`src/rtl/mem_port_arbiter.sv`:
```
// Arbitrates a CPU fetch port and data port onto one fixed-latency unified memory.
// Optional ARB_PERF_EN adds saturating grant and stall-cycle counters.
module mem_port_arbiter #(
   parameter int unsigned ADDR_W     = 64,
   parameter int unsigned MEM_LAT    = 2,
   parameter int unsigned STARVE_MAX = 4
) (
   input  logic              clk,
   input  logic              rst_n,
   input  logic              if_req,
   input  logic [ADDR_W-1:0] if_addr,
   output logic [31:0]       if_rdata,
   output logic              if_ready,
   input  logic              d_rd,
   input  logic              d_wr,
   input  logic [ADDR_W-1:0] d_addr,
   input  logic [63:0]       d_wdata,
   output logic [63:0]       d_rdata,
   output logic              d_ready,
   output logic              stall,
   output logic              mem_en,
   output logic              mem_we,
   output logic [ADDR_W-1:0] mem_addr,
   output logic [63:0]       mem_wdata,
   input  logic [63:0]       mem_rdata
`ifdef ARB_PERF_EN
   ,
   output logic [31:0]       perf_if_grants,
   output logic [31:0]       perf_d_grants,
   output logic [31:0]       perf_stall_cycles
`endif
);

   localparam int unsigned CNT_W = (MEM_LAT > 1) ? $clog2(MEM_LAT) : 1;
   localparam int unsigned ST_W  = $clog2(STARVE_MAX + 1);
   localparam logic [CNT_W-1:0] CNT_INIT   = CNT_W'(MEM_LAT - 1);
   localparam logic [ST_W-1:0]  STARVE_LIM = ST_W'(STARVE_MAX);

   typedef enum logic [1:0] {StIdle, StIssue, StWait, StResp} state_e;

   state_e            state_q, state_d;
   logic [CNT_W-1:0]  cnt_q;
   logic [ST_W-1:0]   starve_q;
   logic              port_d_q;   // owner of the in-flight transaction: 1 = data port
   logic              we_q;
   logic              sel_hi_q;
   logic [ADDR_W-1:0] addr_q;
   logic [63:0]       wdata_q;
   logic [31:0]       if_rdata_q;
   logic [63:0]       d_rdata_q;

   logic d_req;
   logic grant_if;
   logic grant_d;
   logic last_wait;
   logic unused_addr_bits;

   assign unused_addr_bits = ^{if_addr[1:0], d_addr[2:0]};

   always_comb begin
      d_req    = d_rd | d_wr;
      grant_if = 1'b0;
      grant_d  = 1'b0;
      if (state_q == StIdle) begin
         // Data has priority until fetch has been passed over STARVE_MAX times.
         if (d_req && !(if_req && (starve_q == STARVE_LIM))) begin
            grant_d = 1'b1;
         end else if (if_req) begin
            grant_if = 1'b1;
         end
      end
   end

   assign last_wait = (state_q == StWait) && (cnt_q == '0);

   always_comb begin
      state_d = state_q;
      unique case (state_q)
         StIdle:  if (grant_if || grant_d) state_d = StIssue;
         StIssue: state_d = StWait;
         StWait:  if (cnt_q == '0) state_d = StResp;
         StResp:  state_d = StIdle;
         default: state_d = StIdle;
      endcase
   end

   always_ff @(posedge clk or negedge rst_n) begin
      if (!rst_n) begin
         state_q <= StIdle;
      end else begin
         state_q <= state_d;
      end
   end

   always_ff @(posedge clk or negedge rst_n) begin
      if (!rst_n) begin
         cnt_q      <= '0;
         starve_q   <= '0;
         port_d_q   <= 1'b0;
         we_q       <= 1'b0;
         sel_hi_q   <= 1'b0;
         addr_q     <= '0;
         wdata_q    <= '0;
         if_rdata_q <= '0;
         d_rdata_q  <= '0;
      end else begin
         if (grant_if) begin
            port_d_q <= 1'b0;
            we_q     <= 1'b0;
            sel_hi_q <= if_addr[2];
            addr_q   <= {if_addr[ADDR_W-1:3], 3'b000};
         end
         if (grant_d) begin
            port_d_q <= 1'b1;
            we_q     <= d_wr;
            addr_q   <= {d_addr[ADDR_W-1:3], 3'b000};
            wdata_q  <= d_wdata;
         end
         if (grant_d && if_req) begin
            if (starve_q != STARVE_LIM) starve_q <= starve_q + ST_W'(1);
         end else if (grant_if || grant_d) begin
            starve_q <= '0;
         end
         if (state_q == StIssue) begin
            cnt_q <= CNT_INIT;
         end else if ((state_q == StWait) && (cnt_q != '0)) begin
            cnt_q <= cnt_q - CNT_W'(1);
         end
         if (last_wait && !we_q) begin
            if (port_d_q) begin
               d_rdata_q <= mem_rdata;
            end else begin
               if_rdata_q <= sel_hi_q ? mem_rdata[63:32] : mem_rdata[31:0];
            end
         end
      end
   end

   assign mem_en    = (state_q == StIssue);
   assign mem_we    = mem_en & we_q;
   assign mem_addr  = addr_q;
   assign mem_wdata = wdata_q;
   assign if_ready  = (state_q == StResp) & ~port_d_q;
   assign d_ready   = (state_q == StResp) & port_d_q;
   assign if_rdata  = if_rdata_q;
   assign d_rdata   = d_rdata_q;
   assign stall     = (if_req & ~if_ready) | (d_req & ~d_ready);

`ifdef ARB_PERF_EN
   always_ff @(posedge clk or negedge rst_n) begin
      if (!rst_n) begin
         perf_if_grants    <= '0;
         perf_d_grants     <= '0;
         perf_stall_cycles <= '0;
      end else begin
         if (grant_if && (perf_if_grants != '1)) perf_if_grants <= perf_if_grants + 32'd1;
         if (grant_d && (perf_d_grants != '1)) perf_d_grants <= perf_d_grants + 32'd1;
         if (stall && (perf_stall_cycles != '1)) begin
            perf_stall_cycles <= perf_stall_cycles + 32'd1;
         end
      end
   end
`endif

endmodule

```
`config.mk`:
```
export PLATFORM = ihp-sg13g2
export DESIGN_NAME = mem_port_arbiter
export DESIGN_NICKNAME = d
export VERILOG_FILES = /design/src/rtl/mem_port_arbiter.sv
export SDC_FILE = /design/constraint.sdc
export NUM_CORES = 1
export LEC_CHECK = 0
export BUFFER_PORTS_ARGS = -buffer_cell sg13g2_buf_4
export CAP_MARGIN = 30
export CORE_MARGIN = 20
export CORE_UTILIZATION = 40
export CTS_BUF_LIST = sg13g2_buf_4 sg13g2_buf_8
export CTS_CLUSTER_DIAMETER = 150
export DETAILED_ROUTE_END_ITERATION = 7
export PLACE_DENSITY = 0.69
export SYNTH_ARGS = -nofsm -noshare
export SYNTH_HDL_FRONTEND = slang
export SYNTH_SLANG_ARGS = --single-unit
```
`constraint.sdc`:
```
create_clock -name clk -period 1.2 [get_ports clk]
set_input_delay 0.12 -clock clk [delete_from_list [all_inputs] [get_ports clk]]
set_output_delay 0.12 -clock clk [all_outputs]
set_load 0.1 [all_outputs]
```
==> results of run 1 <==
==> repair_timing <==
action,4_1_cts,5_1_grt
endpoints found under the setup margin,3,43
gates resized for setup,5,13
pin swaps,0,1
hold endpoints to repair,0,5
hold buffers,0,5
==> cells in the mapped netlist, drive strengths merged <==
cell type  instances
dfrbpq           230
nand3            183
mux2             130
nand2             69
buf               68
a21oi             66
nor2              37
nor2b             36
o21ai              9
and2               3
nor3               3
a21o               2
inv                2
nand2b             2
a22oi              1
nor4               1
or4                1
tielo              1
xor2               1
==> through the flow <==
stage / setup slack, ns / total power, mW / instances / hold WS [ns] / setup TNS, ns
after floorplan: -0.213 / 33.6 / 847 / 0.217 / -0.213
after global placement: 0.0580 / 40.5 / 1420 / 0.294 / 0
after detailed placement: 0.0389 / 40.7 / 1421 / 0.298 / 0
after CTS: 0.00462 / 45.3 / 1463 / 0.00565 / 0
after global routing: -0.0174 / 46.6 / 1468 / 0.000325 / -0.0342
final: 0.0530 / 45.1 / 1468 / 0.0179 / 0
==> worst min-delay path: cells and delay by family <==
kind                   cells  cell delay, ns
buffers and inverters      1            0.06
and+or+nand+nor            2            0.08
==> routing by layer <==
layer | vias up | routed length (µm)
Metal1 | 4364 | -
Metal2 | 3789 | 25200
Metal3 | 93 | 25600
Metal4 | 0 | 756
Metal5 | - | 0
==> area by class of cell <==
type | instances | area share
clock inverters | 1 | 0.000269
clock buffers | 41 | 0.0358
multi-input cells | 544 | 0.222
flip-flops and latches | 230 | 0.417
inverters | 2 | 0.000403
tie cells | 3 | 0.000806
repair buffers | 647 | 0.324
==> state kept, by name, summed over array words and instances, names as in the netlist <==
name,flops
starve_q,3
if_rdata,32
mem_wdata,64
mem_addr,61
sel_hi_q,1
state_q,2
we_q,1
d_rdata,64
port_d_q,1
cnt_q,1
==> logic make-up after synthesis <==
logic type	count (synthesis)	synth area share
compound gates	78	0.0398
xor+xnor	1	0.000800
buf+inv	70	0.0495
flops	230	0.621
mux	130	0.130
other cells	1	0.000400
simple gates	335	0.159
==> worst max path at each step <==
stage	start	end	slack (ns)
6_report	state_q[0]$_DFFE_PN0P_	stall	0.05
3_5_place_dp	state_q[1]$_DFFE_PN0P_	mem_addr[37]$_DFFE_PN0P_	0.04
3_3_place_gp	state_q[1]$_DFFE_PN0P_	mem_addr[36]$_DFFE_PN0P_	0.06
4_1_cts	state_q[0]$_DFFE_PN0P_	stall	0.005
5_1_grt	state_q[1]$_DFFE_PN0P_	mem_addr[24]$_DFFE_PN0P_	-0.02
2_1_floorplan	state_q[0]$_DFFE_PN0P_	stall	-0.21
==> power breakdown <==
part / internal, mW / switching [mW]
logic: 7.29 / 16.4
clock network: 2.52 / 1.98
registers: 15.5 / 1.43
total: 25.3 / 19.8
==> run_results.csv, run 1 <==
group,metric,value,unit
final_layout,layout_commonest_cell,"buf_4",
synth,synth_area,18200,µm²
global_routing,use_metal3,0.184,
worst_setup_path,cp.arrival,1.03,ns
final_layout,multiInputGateArea,5990,µm²
cts,clock_sinks,230,
worst_setup_path,crit_required,1.08,ns
run_status,outcome,"finished clean",
final_layout,stdcell_area,27000,µm²
synth,yosys.area.top_type,"dfrbpq_1",
detailed_routing,drtPass1Iterations,4,
placement,dp_hpwl,43.4,mm
final_layout,final_nets,1727,
die,core_area,44200,µm²
cts,htreeDepth,3,
global_routing,overflow,0,
global_routing,track_usage,0.104,
detailed_routing,drt-vias-per-instance,5.62,
final_layout,final_cell_mix,"buf_4 (495), dfrbpq_1 (229), nand3_1 (183)",
detailed_routing,dr_total_vias,8246,
worst_hold_path,hold_path_class,"in -> reg",
detailed_routing,ant_nets,0,
die,die_w,253,µm
worst_setup_path,worst-setup-path-type,"reg -> out",
worst_setup_path,regToRegEndpoint,"d_rdata[49]$_DFFE_PN0P_",
synth,ys_warn_count,1,
timing,final_max_slew_viol_count,0,
final_layout,area_delta_synth_final,48.9,%
cts,root_buffer,"buf_8",
synth,ys_types,25,
worst_setup_path,worst-path-buf-inv,3,
die,num_rows,55,
placement,gp_congestion,0.656,
timing,hold_viol,0,
worst_setup_path,critPathTopFamily,"buffers and inverters",
timing,fin_skew,0.00972,ns
cts,clk_latency,0.28,ns
global_routing,grt_max_degree,9,
placement,io_buffers,481,
timing,min_period_over_period,0.956,
timing,tightest_slew,0.249,ns
final_layout,diodes,0,
worst_setup_path,rr_worst_depth,5,
worst_setup_path,cpPeakStageDelay,0.20,ns
final_layout,post-route-util,0.611,
worst_hold_path,hold_start,"d_addr[9]",
detailed_routing,drt-total-wl,51.6,mm
worst_setup_path,endpoint_kind,"output port",
synth,synth_top_area_share,0.621,
worst_setup_path,critPathMaxFanout,6,
worst_setup_path,crit_chain,"buf_8 -> buf_8 -> nand2_2 -> o21ai_1 -> o21ai_1 -> buf_8",
cts,clock_path_buffers,3,
final_layout,regArea,11300,µm²
die,io_pins,490,
power,p_per_area,1670,nW/µm²
placement,place_area,25900,µm²
synth,synth-seq-area-share,0.621,
final_layout,n_fill_cell,2174,
die,initial_core_util,0.411,
detailed_routing,initialDrtViolationCount,345,
worst_hold_path,hold_depth,3,
timing,setup_violations,0,
global_routing,grt_pass1_vias,9074,
flow_run,maxCapViolCount,0,
worst_setup_path,r2r_setup_slack,0.08,ns
power,p_leak,1330,nW
timing,relSlewSlack,0.901,
final_layout,drive_gt1_frac,0.413,
die,tapCellCount,0,
global_routing,grt_pass1_wl,74.6,mm
detailed_routing,drc,0,
worst_setup_path,critPathSlowestCell,"dfrbpq_2",
worst_setup_path,cp-start-kind,"flop",
timing,rsz0062_at_grt,"yes",
synth,synth_area_leaders,"dfrbpq_1 (62%), mux2_1 (13%), nand3_1 (9.1%), a21oi_1 (3.2%), nand2_1 (2.7%)",
global_routing,antenna_found_initial,0,
synth,avgSynthCellArea,21.5,µm²
die,die_height,253,µm
detailed_routing,wl_per_cell,35.2,µm
worst_setup_path,cp_common_cell,"buf_8",
synth,syn-instance-count,845,
synth,ys_ff_latch,230,
cts,numCtsBuffers,38,
timing,drv_fanout,0,
power,peakVddDrop,47.5,mV
die,design.die.area,64000,µm²
global_routing,use_metal2,0.238,
global_routing,busiest_layer,"Metal2",
cts,clkTransAtPathRegs,0.03,ns
worst_setup_path,r2r-start,"state_q[1]$_DFFE_PN0P_",
timing,period_minus_slack,1.15,ns
worst_setup_path,path_depth,6,
timing,max_freq,872,MHz
cts,postCtsSetupBuffers,0,
worst_hold_path,whs_endpoint,"mem_addr[9]$_DFFE_PN0P_",
global_routing,grtUsagemetal4,0,
cts,cts_tree,"built",
Power figures use the tool's default switching activity.
==> run 2: changes to the inputs <==
Settings changed: BUFFER_PORTS_ARGS -buffer_cell sg13g2_buf_4 to unset, DONT_BUFFER_PORTS set to 1, PLACE_DENSITY 0.69 to unset, REMOVE_ABC_BUFFERS set to 1.
==> run 2 against run 1 <==
The flow now finishes with violations (negative hold slack). Clock-buffer cell count unchanged. Worst setup slack got worse by 0.0038 ns. Clock power about the same. Via count increased by 13%.
==> run_results.csv, run 2 (synthesis gave the netlist of run 1 again) <==
group,metric,value,unit
global_routing,track_usage,0.111,
detailed_routing,wl_per_cell,40.6,µm
timing,final_max_slew_viol_count,0,
timing,setup-tns-final,0,ns
die,tapCellCount,0,
detailed_routing,ant_nets,0,
worst_setup_path,regToRegEndpoint,"mem_addr[27]$_DFFE_PN0P_",
detailed_routing,initialDrtViolationCount,684,
worst_setup_path,endpoint_kind,"flop",
cts,clock_path_buffers,3,
detailed_routing,top_layer,"Metal5",
timing,min_period_over_period,0.959,
power,p_leak,1430,nW
die,num_rows,55,
worst_setup_path,cpPeakStageDelay,0.20,ns
cts,numCtsBuffers,38,
global_routing,grt_pass1_vias,9378,
final_layout,drive_gt1_frac,0.0973,
detailed_routing,drc,0,
die,design.die.area,64000,µm²
flow_run,maxCapViolCount,0,
detailed_routing,drtPass1Iterations,4,
cts,cts_tree,"built",
worst_setup_path,path_depth,7,
detailed_routing,drt-vias-per-instance,6.54,
final_layout,final_nets,1677,
worst_setup_path,crit_chain,"nor2_2 -> and2_1 -> buf_8 -> buf_8 -> buf_1 -> nand3_1 -> nand3_1",
run_status,outcome,"finished with violations",
placement,dp_hpwl,37.5,mm
cts,clkTransAtPathRegs,0.04,ns
placement,io_buffers,0,
detailed_routing,dr_total_vias,9280,
detailed_routing,drt-total-wl,57.6,mm
global_routing,overflow,0,
timing,setup_ws,0.0492,ns
timing,setup_violations,0,
global_routing,grt_pass1_wl,79.9,mm
detailed_routing,metal3WireLength,26.9,mm
cts,root_buffer,"buf_8",
die,io_pins,490,
final_layout,final_cell_mix,"buf_1 (259), dlygate4sd3_1 (253), dfrbpq_1 (228)",
run_status,failed_checks,"negative hold slack",
detailed_routing,wl_metal2,27.4,mm
final_layout,diodes,0,
placement,gp_congestion,0.662,
final_layout,stdcell_area,25600,µm²
timing,tightest_slew,0.474,ns
worst_setup_path,worst-setup-path-type,"reg -> reg",
worst_setup_path,worst-path-buf-inv,3,
timing,whs,-0.0305,ns
die,die_w,253,µm
worst_setup_path,critPathTopFamily,"simple AND/OR/NAND/NOR gates",
final_layout,area_delta_synth_final,40.8,%
placement,place_area,20400,µm²
worst_setup_path,cp-start-kind,"flop",
timing,hold_viol,53,
cts,clk_latency,0.28,ns
worst_setup_path,critPathMaxFanout,8,
die,initial_core_util,0.411,
die,core_area,44200,µm²
worst_setup_path,cp.arrival,1.30,ns
die,die_height,253,µm
timing,fin_skew,0.00778,ns
final_layout,n_fill_cell,2041,
worst_setup_path,rr_worst_depth,7,
timing,drv_fanout,0,
global_routing,antenna_found_initial,0,
final_layout,post-route-util,0.578,
cts,clock_sinks,230,
worst_setup_path,crit_required,1.35,ns
detailed_routing,routed-wl-metal4,3.24,mm
global_routing,grt_max_degree,231,
worst_setup_path,r2r_setup_slack,0.05,ns
cts,htreeDepth,3,
placement,pre_cts_ws,-0.0104,ns
cts,postCtsSetupBuffers,0,
final_layout,layout_commonest_cell,"buf_1",
worst_hold_path,hold_path_class,"in -> async",
worst_setup_path,r2r-start,"state_q[0]$_DFFE_PN0P_",
timing,period_minus_slack,1.15,ns
timing,max_freq,869,MHz
power,p_per_area,1690,nW/µm²
power,peakVddDrop,14.5,mV
worst_setup_path,critPathSlowestCell,"dfrbpq_2",
timing,relSlewSlack,0.811,
==> run 2: worst reg2reg max path, delay by kind of cell (launching register included) <==
| family | cells | stage delay (ns) |
|---|---|---|
| and+or+nand+nor | 4 | 0.53 |
| buffers and inverters | 3 | 0.30 |
| DFF | 1 | 0.20 |
==> run 2: through the flow <==
step                hold WS [ns]  total power, mW  std cells
floorplan                  0.217             33.1        779
global placement           0.239             37.2       1121
detailed placement         0.239             37.4       1123
CTS                      -0.0364             42.4       1399
global route             -0.0118             44.4       1418
finish                   -0.0305             43.1       1418
==> run 2: layout make-up <==
class / count / area, µm² / share of cell area
timing repair buffer: 597 / 7290 / 0.285
tie: 3 / 21.8 / 0.000852
multi-input combinational: 544 / 5990 / 0.234
clock buffer: 41 / 967 / 0.0378
clock inverter: 1 / 7.26 / 0.000284
inverter: 2 / 10.9 / 0.000426
sequential: 230 / 11300 / 0.441
==> run 2: report_power, final <==
group	internal (mW)	switching [mW]
Sequential	15.5	1.46
Clock	2.52	1.99
Combinational	4.99	16.7
Total	23.0	20.1
==> run 2: worst max path at each step <==
stage | to | from | slack [ns]
final | mem_addr[27]$_DFFE_PN0P_ | state_q[0]$_DFFE_PN0P_ | 0.05
after global routing | mem_addr[39]$_DFFE_PN0P_ | starve_q[2]$_DFFE_PN0P_ | -0.01
after CTS | stall | state_q[1]$_DFFE_PN0P_ | 0.02
after detailed placement | mem_wdata[39]$_DFFE_PN0P_ | d_wr | -0.01
after global placement | d_rdata[24]$_DFFE_PN0P_ | port_d_q$_DFFE_PN0P_ | 0.07
after floorplan | mem_wdata[0]$_DFFE_PN0P_ | state_q[0]$_DFFE_PN0P_ | -1.26
==> run 2: metal layers <==
metal | up-vias | track usage
Metal5 | - | 0
Metal3 | 443 | 0.186
Metal1 | 4274 | -
Metal4 | 12 | 0.00622
Metal2 | 4551 | 0.261
==> run 2: timing repair <==
item                       CTS  global route
setup endpoints to repair   10            42
pin swaps                    1             1
hold buffers               234            19
hold endpoints to repair   211            19
gates resized for setup      6            18
==> run 3: changes to the inputs <==
Settings changed: CTS_BUF_LIST sg13g2_buf_4 sg13g2_buf_8 to unset.
==> run 3 against run 2 <==
The run still ends with negative hold slack unresolved. Die area is the same. Non-clock buffer count up 5. Total power increased by 5.3%. Maximum frequency fell by 1.6%. Flip-flop and latch count did not move. Cell count rose by 0.35%. Sequential power is essentially flat. Routed wire length increased by 0.55%. Register-to-register slack lost 0.02 ns. Critical path type unchanged. Critical endpoint is now mem_addr[17]$_DFFE_PN0P_.
==> run_results.csv, run 3 (synthesis gave the netlist of run 1 again) <==
group,metric,value,unit
flow_run,maxCapViolCount,0,
timing,max_freq,855,MHz
timing,relSlewSlack,0.812,
timing,setup_ws,0.0308,ns
die,design.die.area,64000,µm²
final_layout,regArea,11300,µm²
global_routing,overflow,0,
power,peakVddDrop,19.4,mV
die,num_rows,55,
placement,dp_hpwl,37.5,mm
global_routing,grt_pass1_wl,79.9,mm
timing,fin_skew,0.00693,ns
die,initial_core_util,0.411,
final_layout,final_nets,1682,
worst_setup_path,critPathTopFamily,"simple AND/OR/NAND/NOR gates",
worst_setup_path,critPathSlowestCell,"dfrbpq_1",
detailed_routing,routed-wl-metal4,3.53,mm
final_layout,post-route-util,0.595,
detailed_routing,wl_per_cell,40.7,µm
detailed_routing,dr_total_vias,9272,
die,tapCellCount,0,
placement,io_buffers,0,
worst_setup_path,cp_common_cell,"buf_8",
detailed_routing,drt-total-wl,57.9,mm
global_routing,track_usage,0.111,
cts,clkTransAtPathRegs,0.03,ns
cts,clk_latency,0.29,ns
detailed_routing,top_layer,"Metal5",
cts,clock_path_buffers,3,
run_status,outcome,"finished with violations",
detailed_routing,wl_metal2,27.4,mm
power,p_per_area,1730,nW/µm²
detailed_routing,initialDrtViolationCount,769,
worst_setup_path,critPathMaxFanout,8,
final_layout,n_fill_cell,1966,
timing,hold_viol,19,
timing,whs,-0.0427,ns
worst_setup_path,worst-setup-path-type,"reg -> reg",
final_layout,final_cell_mix,"buf_1 (259), dlygate4sd3_1 (258), dfrbpq_1 (230)",
timing,drv_fanout,0,
final_layout,area_delta_synth_final,45.0,%
placement,gp_congestion,0.662,
detailed_routing,drt-vias-per-instance,6.52,
final_layout,stdcell_area,26300,µm²
cts,numCtsBuffers,38,
detailed_routing,metal3WireLength,26.9,mm
placement,place_area,20400,µm²
final_layout,drive_gt1_frac,0.0956,
cts,clock_sinks,230,
timing,rsz0062_at_grt,"yes",
worst_setup_path,endpoint_kind,"flop",
final_layout,layout_commonest_cell,"buf_1",
worst_setup_path,cpPeakStageDelay,0.21,ns
worst_setup_path,worst-path-buf-inv,3,
timing,final_max_slew_viol_count,0,
global_routing,grt_max_degree,231,
placement,pre_cts_ws,-0.0104,ns
global_routing,antenna_found_initial,0,
worst_setup_path,cp-start-kind,"flop",
global_routing,grt_pass1_vias,9373,
die,io_pins,490,
timing,setup_violations,0,
cts,postCtsSetupBuffers,0,
detailed_routing,drc,0,
worst_hold_path,hold_path_class,"in -> async",
cts,root_buffer,"buf_8",
timing,period_minus_slack,1.17,ns
die,core_area,44200,µm²
worst_setup_path,crit_required,1.35,ns
final_layout,diodes,0,
worst_setup_path,cp.arrival,1.32,ns
die,die_height,253,µm
final_layout,multiInputGateArea,5990,µm²
timing,tightest_slew,0.472,ns
timing,min_period_over_period,0.974,
cts,htreeDepth,3,
die,die_w,253,µm
cts,cts_tree,"built",
detailed_routing,ant_nets,0,
run_status,failed_checks,"negative hold slack",
worst_setup_path,crit_chain,"nor2_2 -> and2_1 -> buf_8 -> buf_8 -> buf_8 -> nand3_1 -> nand3_1",
detailed_routing,drtPass1Iterations,5,
power,p_leak,1410,nW
run 3: per-layer routing:
metal | GRT usage | vias to the layer above
Metal3 | 0.187 | 478
Metal1 | - | 4281
Metal2 | 0.258 | 4501
Metal4 | 0.00717 | 12
Metal5 | 0 | -
run 3: cell type report:
cell class,instances,share of cell area
clock buffers,41,0.0632
clock inverters,1,0.000276
inverters,2,0.000414
multi-input cells,544,0.228
flip-flops and latches,230,0.428
tie cells,3,0.000827
repair buffers,602,0.280
run 3: power breakdown:
part           switching, mW  internal (mW)
clock                   2.32           4.42
sequential              1.47           15.5
combinational           16.7           4.99
total                   20.5           24.9
run 3: worst register-to-register path, delay by kind of cell, from the launching register on:
kind,cells,stage delay (ns)
flops,1,0.21
buf+inv,3,0.30
simple gates,4,0.53
run 3: timing repair:
action | 4_1_cts | 5_1_grt
endpoints found under the hold margin | 222 | 24
hold buffers | 234 | 24
pin swaps | 0 | 1
gates resized for setup | 6 | 16
setup endpoints to repair | 11 | 55
cloned | 0 | 0
run 3: per-stage QoR:
stage          cells  hold slack, ns  power (mW)  TNS, ns
2_1_floorplan    779           0.217        33.1  -199.51
3_3_place_gp    1121           0.239        37.2        0
3_5_place_dp    1123           0.239        37.4  -0.0623
4_1_cts         1399         -0.0489        44.7        0
5_1_grt         1423         0.00167        46.7   -0.170
6_report        1423         -0.0427        45.4        0
run 3: path summary, 6_finish.rpt:
kind | cells after the start | slack (ns) | from | to
min | 0 | -0.04 | rst_n | mem_addr[56]$_DFFE_PN0P_
min in group clk | 2 | 0.03 | mem_rdata[55] | if_rdata[23]$_DFFE_PN0P_
max in group asynchronous | 1 | 0.85 | rst_n | mem_wdata[35]$_DFFE_PN0P_
max | 7 | 0.03 | state_q[1]$_DFFE_PN0P_ | mem_addr[17]$_DFFE_PN0P_
max reg2reg | 7 | 0.03 | state_q[1]$_DFFE_PN0P_ | mem_addr[17]$_DFFE_PN0P_
min reg2reg | 2 | 0.30 | if_rdata[26]$_DFFE_PN0P_ | if_rdata[26]$_DFFE_PN0P_
